$ cat src/rtl/multicycle_main_control.sv
// Multicycle CPU main control unit.
// Moore FSM that sequences fetch, decode, execute, memory and write-back
// for four instruction classes (R-type, load, store, branch-if-equal).
// Datapath strobes decode from the registered state. The only exceptions
// are the mem_ready-qualified IR/PC writes in FETCH, PCWrite=zero in
// BRANCH, and the instr_done pulse on a completing store.
//
// Ports:
//   clk, rst      clock; asynchronous active-high reset
//   opcode        instruction class from the IR, sampled in DECODE
//   zero          ALU zero flag, used in BRANCH
//   mem_ready     memory access completes this cycle
//   PCWrite..PCSource, ALUsrcB, ALUop   datapath controls
//   state         current state code
//   illegal       unsupported opcode seen; sticks until reset
//   instr_done    one-cycle pulse when an instruction retires
//   retired       wrapping count of retired instructions
//
// state | meaning
// 0     | FETCH    read instruction, PC += 4
// 1     | DECODE   read registers, compute branch target, latch opcode
// 2     | EXEC_R   ALU operation on rs, rt
// 3     | WB_R     write ALU result to rd
// 4     | ADDR     compute effective address
// 5     | MEM_RD   load access, waits for mem_ready
// 6     | WB_MEM   write loaded data to rt
// 7     | MEM_WR   store access, waits for mem_ready
// 8     | BRANCH   compare, conditionally load branch target
// 9     | ILLEGAL  unsupported opcode, parked until reset
module multicycle_main_control #(
  parameter int OPW    = 2,
  parameter int OP_R   = 0,
  parameter int OP_LW  = 1,
  parameter int OP_SW  = 2,
  parameter int OP_BEQ = 3,
  parameter int CNT_W  = 16
) (
  input  logic             clk,
  input  logic             rst,
  input  logic [OPW-1:0]   opcode,
  input  logic             zero,
  input  logic             mem_ready,
  output logic             PCWrite,
  output logic             IRWrite,
  output logic             IorD,
  output logic             MemRead,
  output logic             MemWrite,
  output logic             MemtoReg,
  output logic             RegWrite,
  output logic             RegDst,
  output logic             ALUsrcA,
  output logic             ExtOp,
  output logic             PCSource,
  output logic [1:0]       ALUsrcB,
  output logic [1:0]       ALUop,
  output logic [3:0]       state,
  output logic             illegal,
  output logic             instr_done,
  output logic [CNT_W-1:0] retired
);

  localparam logic [3:0] S_FETCH   = 4'd0;
  localparam logic [3:0] S_DECODE  = 4'd1;
  localparam logic [3:0] S_EXEC_R  = 4'd2;
  localparam logic [3:0] S_WB_R    = 4'd3;
  localparam logic [3:0] S_ADDR    = 4'd4;
  localparam logic [3:0] S_MEM_RD  = 4'd5;
  localparam logic [3:0] S_WB_MEM  = 4'd6;
  localparam logic [3:0] S_MEM_WR  = 4'd7;
  localparam logic [3:0] S_BRANCH  = 4'd8;
  localparam logic [3:0] S_ILLEGAL = 4'd9;

  localparam logic [OPW-1:0] OPC_R   = OPW'(OP_R);
  localparam logic [OPW-1:0] OPC_LW  = OPW'(OP_LW);
  localparam logic [OPW-1:0] OPC_SW  = OPW'(OP_SW);
  localparam logic [OPW-1:0] OPC_BEQ = OPW'(OP_BEQ);

  logic [3:0]       state_q, state_d;
  logic [OPW-1:0]   op_q, op_d;
  logic [CNT_W-1:0] retired_q, retired_d;

  always_comb begin
    state_d = state_q;
    op_d    = op_q;
    case (state_q)
      S_FETCH:  if (mem_ready) state_d = S_DECODE;
      S_DECODE: begin
        op_d = opcode;
        if (opcode == OPC_R)                           state_d = S_EXEC_R;
        else if (opcode == OPC_LW || opcode == OPC_SW) state_d = S_ADDR;
        else if (opcode == OPC_BEQ)                    state_d = S_BRANCH;
        else                                           state_d = S_ILLEGAL;
      end
      S_EXEC_R: state_d = S_WB_R;
      S_WB_R:   state_d = S_FETCH;
      // the IR opcode may have moved on by now, so use the latched copy
      S_ADDR:   state_d = (op_q == OPC_LW) ? S_MEM_RD : S_MEM_WR;
      S_MEM_RD: if (mem_ready) state_d = S_WB_MEM;
      S_WB_MEM: state_d = S_FETCH;
      S_MEM_WR: if (mem_ready) state_d = S_FETCH;
      S_BRANCH: state_d = S_FETCH;
      S_ILLEGAL: state_d = S_ILLEGAL;
      // codes 10-15 are unreachable; fall back to a clean fetch
      default:  state_d = S_FETCH;
    endcase
  end

  always_comb begin
    PCWrite    = 1'b0;
    IRWrite    = 1'b0;
    IorD       = 1'b0;
    MemRead    = 1'b0;
    MemWrite   = 1'b0;
    MemtoReg   = 1'b0;
    RegWrite   = 1'b0;
    RegDst     = 1'b0;
    ALUsrcA    = 1'b0;
    ExtOp      = 1'b0;
    PCSource   = 1'b0;
    ALUsrcB    = 2'b00;
    ALUop      = 2'b00;
    illegal    = 1'b0;
    instr_done = 1'b0;
    case (state_q)
      S_FETCH: begin
        MemRead = 1'b1;
        ALUsrcB = 2'b01;
        IRWrite = mem_ready;
        PCWrite = mem_ready;
      end
      S_DECODE: begin
        ALUsrcB = 2'b11;
        ExtOp   = 1'b1;
      end
      S_EXEC_R: begin
        ALUsrcA = 1'b1;
        ALUop   = 2'b10;
      end
      S_WB_R: begin
        RegWrite   = 1'b1;
        RegDst     = 1'b1;
        instr_done = 1'b1;
      end
      S_ADDR: begin
        ALUsrcA = 1'b1;
        ALUsrcB = 2'b10;
        ExtOp   = 1'b1;
      end
      S_MEM_RD: begin
        MemRead = 1'b1;
        IorD    = 1'b1;
      end
      S_WB_MEM: begin
        RegWrite   = 1'b1;
        MemtoReg   = 1'b1;
        instr_done = 1'b1;
      end
      S_MEM_WR: begin
        MemWrite   = 1'b1;
        IorD       = 1'b1;
        instr_done = mem_ready;
      end
      S_BRANCH: begin
        ALUsrcA    = 1'b1;
        ALUop      = 2'b01;
        PCSource   = 1'b1;
        PCWrite    = zero;
        instr_done = 1'b1;
      end
      S_ILLEGAL: illegal = 1'b1;
      default: ;
    endcase
  end

  assign retired_d = instr_done ? retired_q + CNT_W'(1) : retired_q;

  always_ff @(posedge clk or posedge rst) begin
    if (rst) begin
      state_q   <= S_FETCH;
      op_q      <= '0;
      retired_q <= '0;
    end else begin
      state_q   <= state_d;
      op_q      <= op_d;
      retired_q <= retired_d;
    end
  end

  assign state   = state_q;
  assign retired = retired_q;

endmodule

$ cat config.mk
export PLATFORM = asap7
export DESIGN_NAME = multicycle_main_control
export DESIGN_NICKNAME = d
export VERILOG_FILES = /design/src/rtl/multicycle_main_control.sv
export SDC_FILE = /design/constraint.sdc
export NUM_CORES = 1
export LEC_CHECK = 0
export BUFFER_PORTS_ARGS = -buffer_cell BUFx4_ASAP7_75t_R
export CAP_MARGIN = 20
export CORE_MARGIN = 2
export CORE_UTILIZATION = 41
export CORNER = WC
export DETAILED_ROUTE_END_ITERATION = 12
export GPL_TIMING_DRIVEN = 0
export MAX_ROUTING_LAYER = M5
export PLACE_DENSITY = 0.69
export SYNTH_ARGS = -nofsm -noshare
export SYNTH_HDL_FRONTEND = slang
export SYNTH_SLANG_ARGS = --single-unit
$ cat constraint.sdc
# times in ps, capacitances in fF
create_clock -name clk -period 540 [get_ports clk]
set_input_delay 81 -clock clk [delete_from_list [all_inputs] [get_ports clk]]
set_output_delay 81 -clock clk [all_outputs]
set_load 10 [all_outputs]
# Yosys cells after proc, flatten, opt, wreduce, memory -nomap -nowiden

Index checks and enable logic that the tools add are counted.

Flip-flop bits (word level): 22
Output and inout bits: 37
Bits of input ports: 6
Word-level logic and storage cells: 53

Muxes and demuxes: 23
Reduce and logical (&&, ||, !) cells: 10
Eq/ne operators: 16
Add/sub/neg operators: 1

Operators with widths:

| operator              | count |
|---|---|
| $pmux 4 s7            | 1 |
| $mux 4                | 5 |
| $add 16x1->16 const B | 1 |
| $eq 4x3->1 const B    | 4 |
| $mux 1                | 12 |
| $eq 4x2->1 const B    | 2 |
| $eq 4x4->1 const B    | 2 |
| $reduce_or 2->1       | 4 |
| $ne 2x2->1 const B    | 3 |
| $pmux 2 s3            | 1 |
| $reduce_or 3->1       | 2 |
| $eq 2x1->1 const B    | 2 |
| $eq 2x2->1 const B    | 2 |
| $eq 4x1->1 const B    | 1 |
| $logic_not 4->1       | 1 |
| $pmux 1 s2            | 2 |
| $pmux 2 s2            | 1 |
| $reduce_and 3->1      | 1 |
| $logic_not 2->1       | 1 |
| $mux 2                | 1 |
| $logic_or 1x1->1      | 1 |

# Longest topological paths before layout

Gate-level depths: netlist of run 1.

Depth in word-level cells: 5
Mapped depth: 6
Mapped depth without buffers: 6

# Worst setup path before layout of run 1

No wires, ideal clock.

Path type: register to output
From: register state_q[3] (netlist: state[3])
To: output ALUop[0]
Cell stages (with the launch flop): 5
Slack: 45.3 ps
Buffers on the path: 1
Arrival: 413.7 ps
Data required time: 459.0 ps
Cell sequence: DFFASRHQNx1 -> INVx2 -> AND2x2 -> AND3x1 -> BUFx2

Longest elaborated chain between the ends: 2
Elaborated cells on any way between the ends: 3
Classes of those cells: 2 x eq/ne; 1 x mux

RTL lines:

| what                                     | RTL line | RTL |
|---|---|---|
| from (decl)                              | 78       | `logic [3:0] state_q, state_d;` |
| from (signal assigned)                   | 183      | `state_q <= state_d;` |
| $eq 4x4->1 or $eq 4x2->1 (tied branches) | 124      | `case (state_q)` |
| $pmux 2 s2 (*)                           | 124      |  |
| to (decl)                                | 55       | `output logic [1:0] ALUop,` |

Every way passes the cells marked *; elsewhere a longest branch is shown, timed or not.

# Worst setup path after layout of run 1

From: register state_q[0] (netlist: state[0])
To: output instr_done

Longest elaborated chain between the ends: 3
Elaborated cells on any way between the ends: 6
Classes of those cells: 4 x eq/ne; 1 x mux; 1 x reduce/logical

RTL lines:

| what                               | RTL line | RTL |
|---|---|---|
| $eq 4x4->1 (tied with other cells) | 124      |  |
| $reduce_or 3->1 (no line)          | n/a      |  |
| $pmux 1 s2 (*)                     | 124      |  |
| to (decl)                          | 58       | `output logic instr_done,` |

Marked as above.

==> results of run 1 <==
[cells by family after synthesis]
family                    synth area share, %
AOI/OAI and AO/OA                        10.9
xor gates and xnor gates                 12.5
buffers and inverters                    9.90
DFF                                      41.6
other                                   0.218
and+or+nand+nor                          24.8
[path summary, 6_finish.rpt]
path                            slack (ps)  cells after the start        start          end
worst max-delay path                    17                      6     state[0]   instr_done
min in group asynchronous               86                      2          rst   retired[4]
max in group asynchronous              395                      2          rst     state[1]
worst min register to register          99                      2  retired[15]  retired[15]
worst min-delay path                    50                      2    opcode[1]      op_q[1]
worst max register to register          97                      7     state[0]  retired[14]
[timing repair]
action	in CTS	in global routing
setup endpoints to repair	1	2
resized for setup	1	6
setup buffers	4	3
[layout make-up]
class / count / area share, %
Sequential cell: 22 / 30.2
Multi-Input combinational cell: 89 / 34.9
Inverter: 26 / 4.22
Clock inverter: 1 / 0.264
Buffer: 10 / 3.37
Clock buffer: 3 / 0.791
Tie cell: 22 / 3.48
Timing Repair Buffer: 49 / 17.5
Tap cell: 50 / 5.27
[worst max-delay path: stages, from the launching register on]
cell         delay (ps)
DFFASRHQNx1         132
BUFx2                47
OR3x1                44
INVx1                18
OR3x2                44
INVx1                24
BUFx4                58
[stage by stage]
step	util [%]	setup WS, ps	cells	cell area (um2)	hold WS, ps
4_1_cts	58.5	1.66	269	27.3	46.6
3_5_place_dp	57.2	59.7	261	26.7	100
5_1_grt	59.3	-3.15	272	27.7	45.8
3_3_place_gp	57.2	64.1	261	26.7	100
6_report	59.3	16.8	272	27.7	50.0
2_1_floorplan	-	45.3	169	21.0	95.8
[sequential cells by signal (all words and copies together), names as in the netlist]
signal,flops
state,4
op_q,2
retired,16
[power groups by stage]
stage                     clock network, W  registers, W  logic, W
final                            0.0000171     0.0000715  0.000276
after global routing             0.0000187     0.0000727  0.000285
after CTS                        0.0000178     0.0000714  0.000272
after detailed placement                 0     0.0000743  0.000267
after global placement                   0     0.0000736  0.000265
after floorplan                          0     0.0000718  0.000208
[layout by cell type (no fill, tap or decap)]
cell / n
BUFx4: 41
INVx1: 24
DFFASRHQNx1: 22
TIEHIx1: 22
AND2x2: 15
BUFx2: 12
OR3x1: 11
AND3x1: 8
XNOR2x1: 7
NAND2x1: 6
BUFx3: 6
XNOR2x2: 6
OR4x2: 5
AO21x1: 5
OR4x1: 4
OA21x2: 4
AO32x1: 3
OAI21x1: 3
INVx2: 2
BUFx6f: 2
XOR2x2: 2
NOR2x1: 2
OA211x2: 2
AOI22x1: 1
AOI21x1: 1
OR3x2: 1
OR2x2: 1
OAI22x1: 1
OR5x1: 1
INVx3: 1
BUFx4f: 1
[layer usage]
layer  routed length [um]  part of all wire (%)  vias to the layer above  global-route usage, %
M5                     21                   4.5                        0                   1.21
M3                    247                    53                       90                   10.0
M4                     37                   8.0                       32                   2.36
M6                      0                     0                        0                      -
M2                    155                    34                      841                   8.25
M7                      0                     0                        -                      -
M1                      -                     -                      592                      -
==> impl_results.md, run 1 <==
- Status: complete, no violations
- Post-Syn Area per Cell: 0.135 um2
- PortBufs: 42
- Number of routed nets with antenna violations: 0
- Cell internal pwr: 0.000167 W
- Biggest area consumer among synthesized cells: DFFASRHQNx1
- Switching portion of total power: 53.9%
- Multi-input logic area: 9.67 um2
- Synth cell count leaders: INVx1, DFFASRHQNx1, AND2x2, OR3x1
- Vias: 1,555
- Count of final hold-check violations: 0
- Post-synthesis cell type count: 28
- Crit path DAT: 442 ps
- CP required: 459 ps
- Starting DRT DRC Count: 49
- Pre-antenna DRT Iters: 2
- Max Clock Freq: 1910 MHz
- VDD IR-drop max: 0.00263 V
- Max clock buf depth: 2
- Max Fanout on Critical Path: 7
- Tot GR Track Use: 5.89%
- Fin crit share: 96.9%
- Pwr per Cell Area: 13,200 mW/mm2
- Storage element area: 8.34 um2
- Switch Pwr: 0.000196 W
- Critical path type: reg2out
- Most common cell in the synthesized netlist: INVx1
- Skew-Pair Late Insertion Delay: 73 ps
- Synth async-reset ratio: 100%
- #FFs+latches synth: 22
- Worst-Margin Slew: 290 ps
- Crit path capture type: output pin
- Tot Pwr: 0.000364 W
- Clk pwr share: 4.7%
- Dpl hpwl: 372 um
- Die width: 11.0 um
- Slew Limit Fails: 0
- Comb power frac: 75.7%
- Die area: 121 um2
- Final routed DRC violation total: 0
- Ys flop type: DFFASRHQNx1
- Root Buffer: BUFx2
- Num CTS Buffers: 3
- Leakage: 301 nW
- Largest net degree at the start of global routing: 23
- Register area share after synthesis: 41.6%
- Core Area: 46.7 um2
- Max-cap viol count: 0
- Main area contributors after synthesis: DFFASRHQNx1, AND2x2, XNOR2x1
- Final nets: 229
- First-pass GRT wire length: 723 um
- GR Overflow Total: 0
- # rows: 25
- Initial core utilization: 42.9%
- Slew headroom: 9.38%
- Setup-failing EPs final: 0
- Die Ht: 11.0 um
- Worst-path clk slew: 63 ps
- Vias in the first global route: 1,543
- Setup crit start kind: register
- RePlAce Congestion: 0.618
- CTS H-tree depth: 1
- Fillcell total: 267
- DR WL/cell: 1.70 um
- Routed wire length: 462 um
- Cell count after synthesis: 148
- Post-synth top area share: 41.6%
- Synthesis Warnings: 1
- CTS tree: built
- Final min period: 523 ps
- # hold bufs at CTS: 0
- Setup TNS Final: 0 ps
- Clock Sinks: 22
- Share of cells above drive strength 1: 45.5%
- Area grow syn2layout: 38.1%
- Final Skew: 8.84 ps
- Ports: 43
- Min-Delay Path Class: in2reg
- Vias per cell: 5.72
- Part of the power in registers: 19.6%
- ANT cells: 0
- Cell Area, Synth: 20.0 um2
Power figures use the tool's default switching activity.
==> run 2: changes to the inputs <==
Settings changed: CORE_UTILIZATION 41 to 30, PLACE_DENSITY 0.69 to 0.55.
==> run 2 against run 1 <==
Non-clock buffer count down 2. Combinational power down 2%. Sequential power about the same. Sequential share of layout area unchanged. Global-route usage down 1.2 points. Worst hold slack better by 4.7 ps. Largest cell class unchanged.
==> impl_results.md, run 2 (synthesis results as in run 1) <==
- Status: complete, no violations
- RePlAce Congestion: 0.568 (-8.0%)
- Vias in the first global route: 1,350 (-13%)
- Die Ht: 12.2 um (+11%)
- R2R depth: 7 (unchanged)
- Worst-path clk slew: 55 ps (-8 ps)
- Worst path slowest cell: DFFASRHQNx1
- Die width: 12.2 um (+11%)
- Starting DRT DRC Count: 28 (-43%)
- CP top delay family: buffers and inverters
- Max Clock Freq: 1910 MHz (about the same)
- Crit path DAT: 443 ps (about the same)
- Final nets: 227 (-0.87%)
- GR Overflow Total: 0 (unchanged)
- Hold Slack: 54.7 ps (+4.73 ps)
- Critical-path cell list: BUFx2, XOR2x2, AND2x2, BUFx2, BUFx4
- Clk pwr share: 4.2% (-0.5 points)
- CTS tree: built
- Most frequent cells in the layout: BUFx4, INVx1, DFFASRHQNx1, TIEHIx1, AND2x2
- Pre-antenna DRT Iters: 3 (+1)
- Num CTS Buffers: 3 (unchanged)
- Leakage: 297 nW (-1.1%)
- Worst-Margin Slew: 284 ps (-6.18 ps)
- Comb power frac: 75.8% (about the same)
- Most used cell, CP: BUFx2
- Skew-Pair Late Insertion Delay: 69 ps (-4 ps)
- Setup-failing EPs final: 0 (unchanged)
- Slew headroom: 11.3% (+1.9 points)
- Crit path to: ALUsrcB[1]
- First-pass GRT wire length: 697 um (-3.6%)
- Dpl hpwl: 355 um (-4.6%)
- M4 WL: 30 um (-19%)
- Part of the power in registers: 20.0% (+0.4 points)
- WL M3: 199 um (-19%)
- Count of final hold-check violations: 0 (unchanged)
- ANT cells: 0 (unchanged)
- Ports: 43 (unchanged)
- Crit path from: state[0]
- Max reg flops: 16 (unchanged)
- Switching portion of total power: 53.8% (-0.16 points)
- Setup WS pre-CTS: 60.1 ps (+0.392 ps)
- Reg-to-reg critical path endpoint: retired[12]
- Setup TNS Final: 0 ps (unchanged)
- Final worst slack: 16.4 ps (-0.432 ps)
- Clock Sinks: 22 (unchanged)
- M2 WL: 172 um (+11%)
- Min-Delay Path Class: in2reg
- Multi-input logic area: 9.67 um2 (unchanged)
- Pwr per Cell Area: 12,900 mW/mm2 (-1.8%)
- Largest net degree at the start of global routing: 23 (unchanged)
- PortBufs: 42 (unchanged)
- Max-cap viol count: 0 (unchanged)
- Switch Pwr: 0.000192 W (-2.1%)
- Commonest non-fill, non-tap cell in the layout: BUFx4
- Core Area: 63.4 um2 (+36%)
- Final min period: 524 ps (+0.432 ps)
- Number of routed nets with antenna violations: 0 (unchanged)
- Crit path depth: 5 (-1)
- Vias per cell: 5.29 (-7.4%)
- Max Fanout on Critical Path: 10 (+3)
- DR WL/cell: 1.57 um (-7.5%)
- RSZ-0062 raised after global routing: false
- Max clock buf depth: 2 (unchanged)
- Reg-to-reg startpoint: state[2]
- Setup crit start kind: register
- Vias: 1,466 (-5.7%)
- # rows: 29 (+16%)
- Final routed DRC violation total: 0 (unchanged)
- Tot GR Track Use: 4.67% (-1.2 points)
- Fin crit share: 97.0% (about the same)
- Final Skew: 7.08 ps (-1.76 ps)
- Top sig layer: M5
- Largest stage delay on the critical path: 132 ps (about the same)
- Setup slack, reg-to-reg: 98 ps (+2 ps)
- Critical path type: reg2out
- Initial core utilization: 31.6% (-11 points)
- Area grow syn2layout: 38.1% (unchanged)
- Fillcell total: 361 (+35%)
- Worst Path Buf+Inv: 3 (-1)
- VDD IR-drop max: 0.00216 V (-18%)
- Root Buffer: BUFx2
- Routed wire length: 435 um (-5.8%)
- CP required: 459 ps (about the same)
- Cell internal pwr: 0.000165 W (-1.4%)
- Share of cells above drive strength 1: 44.7% (-0.75 points)
- Slew Limit Fails: 0 (unchanged)
- CTS H-tree depth: 1 (unchanged)
- Die area: 148 um2 (+23%)
- Crit path capture type: output pin
- Storage element area: 8.34 um2 (unchanged)
[run 2: worst min path at each step]
stage | slack [ps] | cells after the start | startpoint | to
2_1_floorplan | 96 | 1 | opcode[1] | op_q[1]
3_3_place_gp | 100 | 2 | retired[15] | retired[15]
3_5_place_dp | 102 | 2 | retired[15] | retired[15]
4_1_cts | 51 | 2 | opcode[0] | op_q[0]
5_1_grt | 49 | 2 | opcode[0] | op_q[0]
6_report | 55 | 2 | opcode[1] | op_q[1]
[run 2: power groups by stage]
stage	combinational [W]	sequential [W]	clock (W)
global route	0.000282	0.0000730	0.0000163
global placement	0.000267	0.0000741	0
CTS	0.000271	0.0000714	0.0000156
detailed placement	0.000267	0.0000743	0
finish	0.000271	0.0000716	0.0000151
floorplan	0.000208	0.0000718	0
[run 2: repair_timing]
action	CTS	global route
gates resized for setup	1	5
setup buffers	3	2
setup endpoints to repair	1	1
pin swaps	0	0
hold buffers	0	0
[run 2: cell type report]
cell class | count | area share [%]
inverter | 26 | 4.22
tap | 58 | 6.11
multi-input combinational | 89 | 34.9
clock buffer | 3 | 0.791
buffer | 10 | 3.32
timing repair buffer | 47 | 17.0
sequential | 22 | 30.2
tie | 22 | 3.48
[run 2: worst register-to-register path: stages (launching register included)]
cell and delay, ps:
DFFASRHQNx1 104, BUFx2 46, NAND2x1 34, AOI21x1 22
OR3x2 73, BUFx6f 44, OR3x1 46, XNOR2x2 46
[run 2: per-layer routing]
layer / vias to the layer above / global-route usage, %
M1: 587 / -
M2: 789 / 7.92
M3: 60 / 6.56
M4: 30 / 1.38
M5: 0 / 1.77
M6: 0 / -
M7: - / -
[run 2: per-stage QoR]
| step | instances | util (%) | total power [W] | area (um2) |
|---|---|---|---|---|
| floorplan | 169 | - | 0.000280 | 21.0 |
| CTS | 275 | 43.2 | 0.000358 | 27.4 |
| global placement | 269 | 42.5 | 0.000341 | 26.9 |
| finish | 277 | 43.6 | 0.000358 | 27.7 |
| global route | 277 | 43.6 | 0.000372 | 27.7 |
| detailed placement | 269 | 42.5 | 0.000341 | 26.9 |
==> run 3: changes to the inputs <==
Settings changed: PLACE_DENSITY 0.55 to 0.57.
Clock period 540 ps to 455 ps, I/O delays scaled along.
==> run 3 against run 2 <==
The flow now finishes with violations (negative setup slack). Critical path depth is 1 higher. Largest power group unchanged. Setup slack worse by 21 ps. Worst hold slack worse by 36 ps. Clock power is 19% higher. Cell count is 5.4% higher. Register-to-register slack worse by 89 ps. Utilization is 4.0 points higher. Combinational power is 37% higher. Wire length is 8.7% higher. Die area stayed put.
==> impl_results.md, run 3 (synthesis results as in run 1) <==
- Status: complete, but fails checks
- Failing checks: negative setup slack
- Max Fanout on Critical Path: 4 (-6)
- Pre-antenna DRT Iters: 4 (+1)
- VDD IR-drop max: 0.00328 V (+52%)
- Ports: 43 (unchanged)
- Crit path capture type: output pin
- Vias per cell: 5.36 (+1.3%)
- Max Clock Freq: 2180 MHz
- Starting DRT DRC Count: 68 (+140%)
- Vias: 1,566 (+6.8%)
- Leakage: 360 nW (+21%)
- PortBufs: 42 (unchanged)
- Dpl hpwl: 358 um (+0.90%)
- Largest net degree at the start of global routing: 23 (unchanged)
- Num CTS Buffers: 3 (unchanged)
- Critical-path cell list: BUFx3, INVx4, AND2x4, OR3x1, OA211x2, BUFx6f
- Share of cells above drive strength 1: 50.4% (+5.7 points)
- Final nets: 242 (+6.6%)
- Die Ht: 12.2 um (unchanged)
- Final Skew: 6.24 ps (-0.843 ps)
- Most frequent cells in the layout: BUFx4, INVx1, DFFASRHQNx1, TIEHIx1, BUFx2
- Worst-path clk slew: 55 ps (about the same)
- Skew-Pair Late Insertion Delay: 69 ps (about the same)
- Root Buffer: BUFx2
- Area grow syn2layout: 50.9%
- Crit path DAT: 391 ps (-52 ps)
- Max clock buf depth: 2 (unchanged)
- Clock Sinks: 22 (unchanged)
- Max-cap viol count: 0 (unchanged)
- Setup WS pre-CTS: -9.31 ps (-69.4 ps)
- DR WL/cell: 1.62 um (+3.1%)
- Final Instance Count excl. Fillers: 292 (+5.4%)
- Setup crit start kind: register
- Commonest non-fill, non-tap cell in the layout: BUFx4
- RSZ-0062 raised after global routing: true
- Vias in the first global route: 1,531 (+13%)
- Die width: 12.2 um (unchanged)
- Min-Delay Path Class: in2async
- CTS H-tree depth: 1 (unchanged)
- RePlAce Congestion: 0.563 (-0.85%)
- Final min period: 459 ps
- ANT cells: 0 (unchanged)
- Final worst slack: -4.29 ps (-20.7 ps)
- Cell count after placement: 269 (unchanged)
- # rows: 29 (unchanged)
- GR Overflow Total: 0 (unchanged)
- Slew Limit Fails: 0 (unchanged)
- Count of final hold-check violations: 0 (unchanged)
- Largest stage delay on the critical path: 103 ps (-29 ps)
- Setup-failing EPs final: 4 (+4)
- Worst path slowest cell: DFFASRHQNx1
- Worst-Margin Slew: 95.1 ps (-189 ps)
- Routed wire length: 473 um (+8.7%)
- Setup TNS Final: -13.1 ps (-13.1 ps)
- Final routed DRC violation total: 0 (unchanged)
- Max reg flops: 16 (unchanged)
- Number of routed nets with antenna violations: 0 (unchanged)
- Core Area: 63.4 um2 (unchanged)
- Fin crit share: 101%
- Initial core utilization: 31.6% (unchanged)
- CP required: 387 ps (-72 ps)
- Slew headroom: 70.3% (+59 points)
- Critical path type: reg2out
- CTS tree: built
- First-pass GRT wire length: 767 um (+10%)
- Tot GR Track Use: 5.15% (+0.48 points)
- Die area: 148 um2 (unchanged)
- Pwr per Cell Area: 15,600 mW/mm2 (+21%)
## run 3: area by class of cell
| cell class | instances | area, um2 |
|---|---|---|
| inverters | 26 | 1.24 |
| clock buffers | 3 | 0.219 |
| flip-flops and latches | 22 | 8.34 |
| well taps | 58 | 1.69 |
| repair buffers | 65 | 7.07 |
| fillers | 344 | 33.2 |
| multi-input cells | 89 | 9.93 |
| plain buffers | 7 | 0.773 |
| tie cells | 22 | 0.962 |
## run 3: critical path, delay by kind of cell, from the launching register on
kind                   cells  cell delay [ps]
AOI/OAI and AO/OA          1               56
buffers and inverters      3               88
DFF                        1              103
and+or+nand+nor            2               73
## run 3: stage by stage
stage / hold slack [ps] / power, W / cell area (um2) / utilization [%]
after global placement: 100 / 0.000405 / 27.0 / 42.6
after floorplan: 83.1 / 0.000333 / 21.0 / -
after detailed placement: 101 / 0.000406 / 27.0 / 42.6
after CTS: 38.1 / 0.000472 / 29.7 / 46.9
after global routing: 16.0 / 0.000491 / 30.2 / 47.7
final: 18.6 / 0.000473 / 30.2 / 47.7
## run 3: final timing paths
kind                        startpoint          end  slack, ps  cells after the start
max reg2reg                   state[0]  retired[13]         10                      6
min in group clk             opcode[1]      op_q[1]         40                      2
max                           state[1]      ALUsrcA         -4                      6
min                                rst   retired[2]         19                      2
min reg2reg                retired[15]  retired[15]         99                      2
max in group asynchronous          rst   retired[5]        350                      3
## run 3: metal layers
metal	up-vias	wire length, um	track usage (%)
M7	-	0	-
M6	0	0	-
M5	0	33	1.85
M4	34	30	1.19
M3	69	236	7.88
M2	842	173	8.37
M1	621	-	-
## run 3: repair_timing
item                                   4_1_cts  5_1_grt
endpoints found under the hold margin        0        0
pin swaps                                    5        1
setup endpoints to repair                   16       21
hold buffers                                 0        0
gates resized for setup                     42        5
setup buffers                               18        3
## run 3: where the power goes
part	total, W	switching (W)	internal, W	leakage [nW]
clock	0.0000180	0.0000126	0.00000536	2.83
sequential	0.0000848	0.0000165	0.0000683	54.4
combinational	0.000370	0.000213	0.000157	303
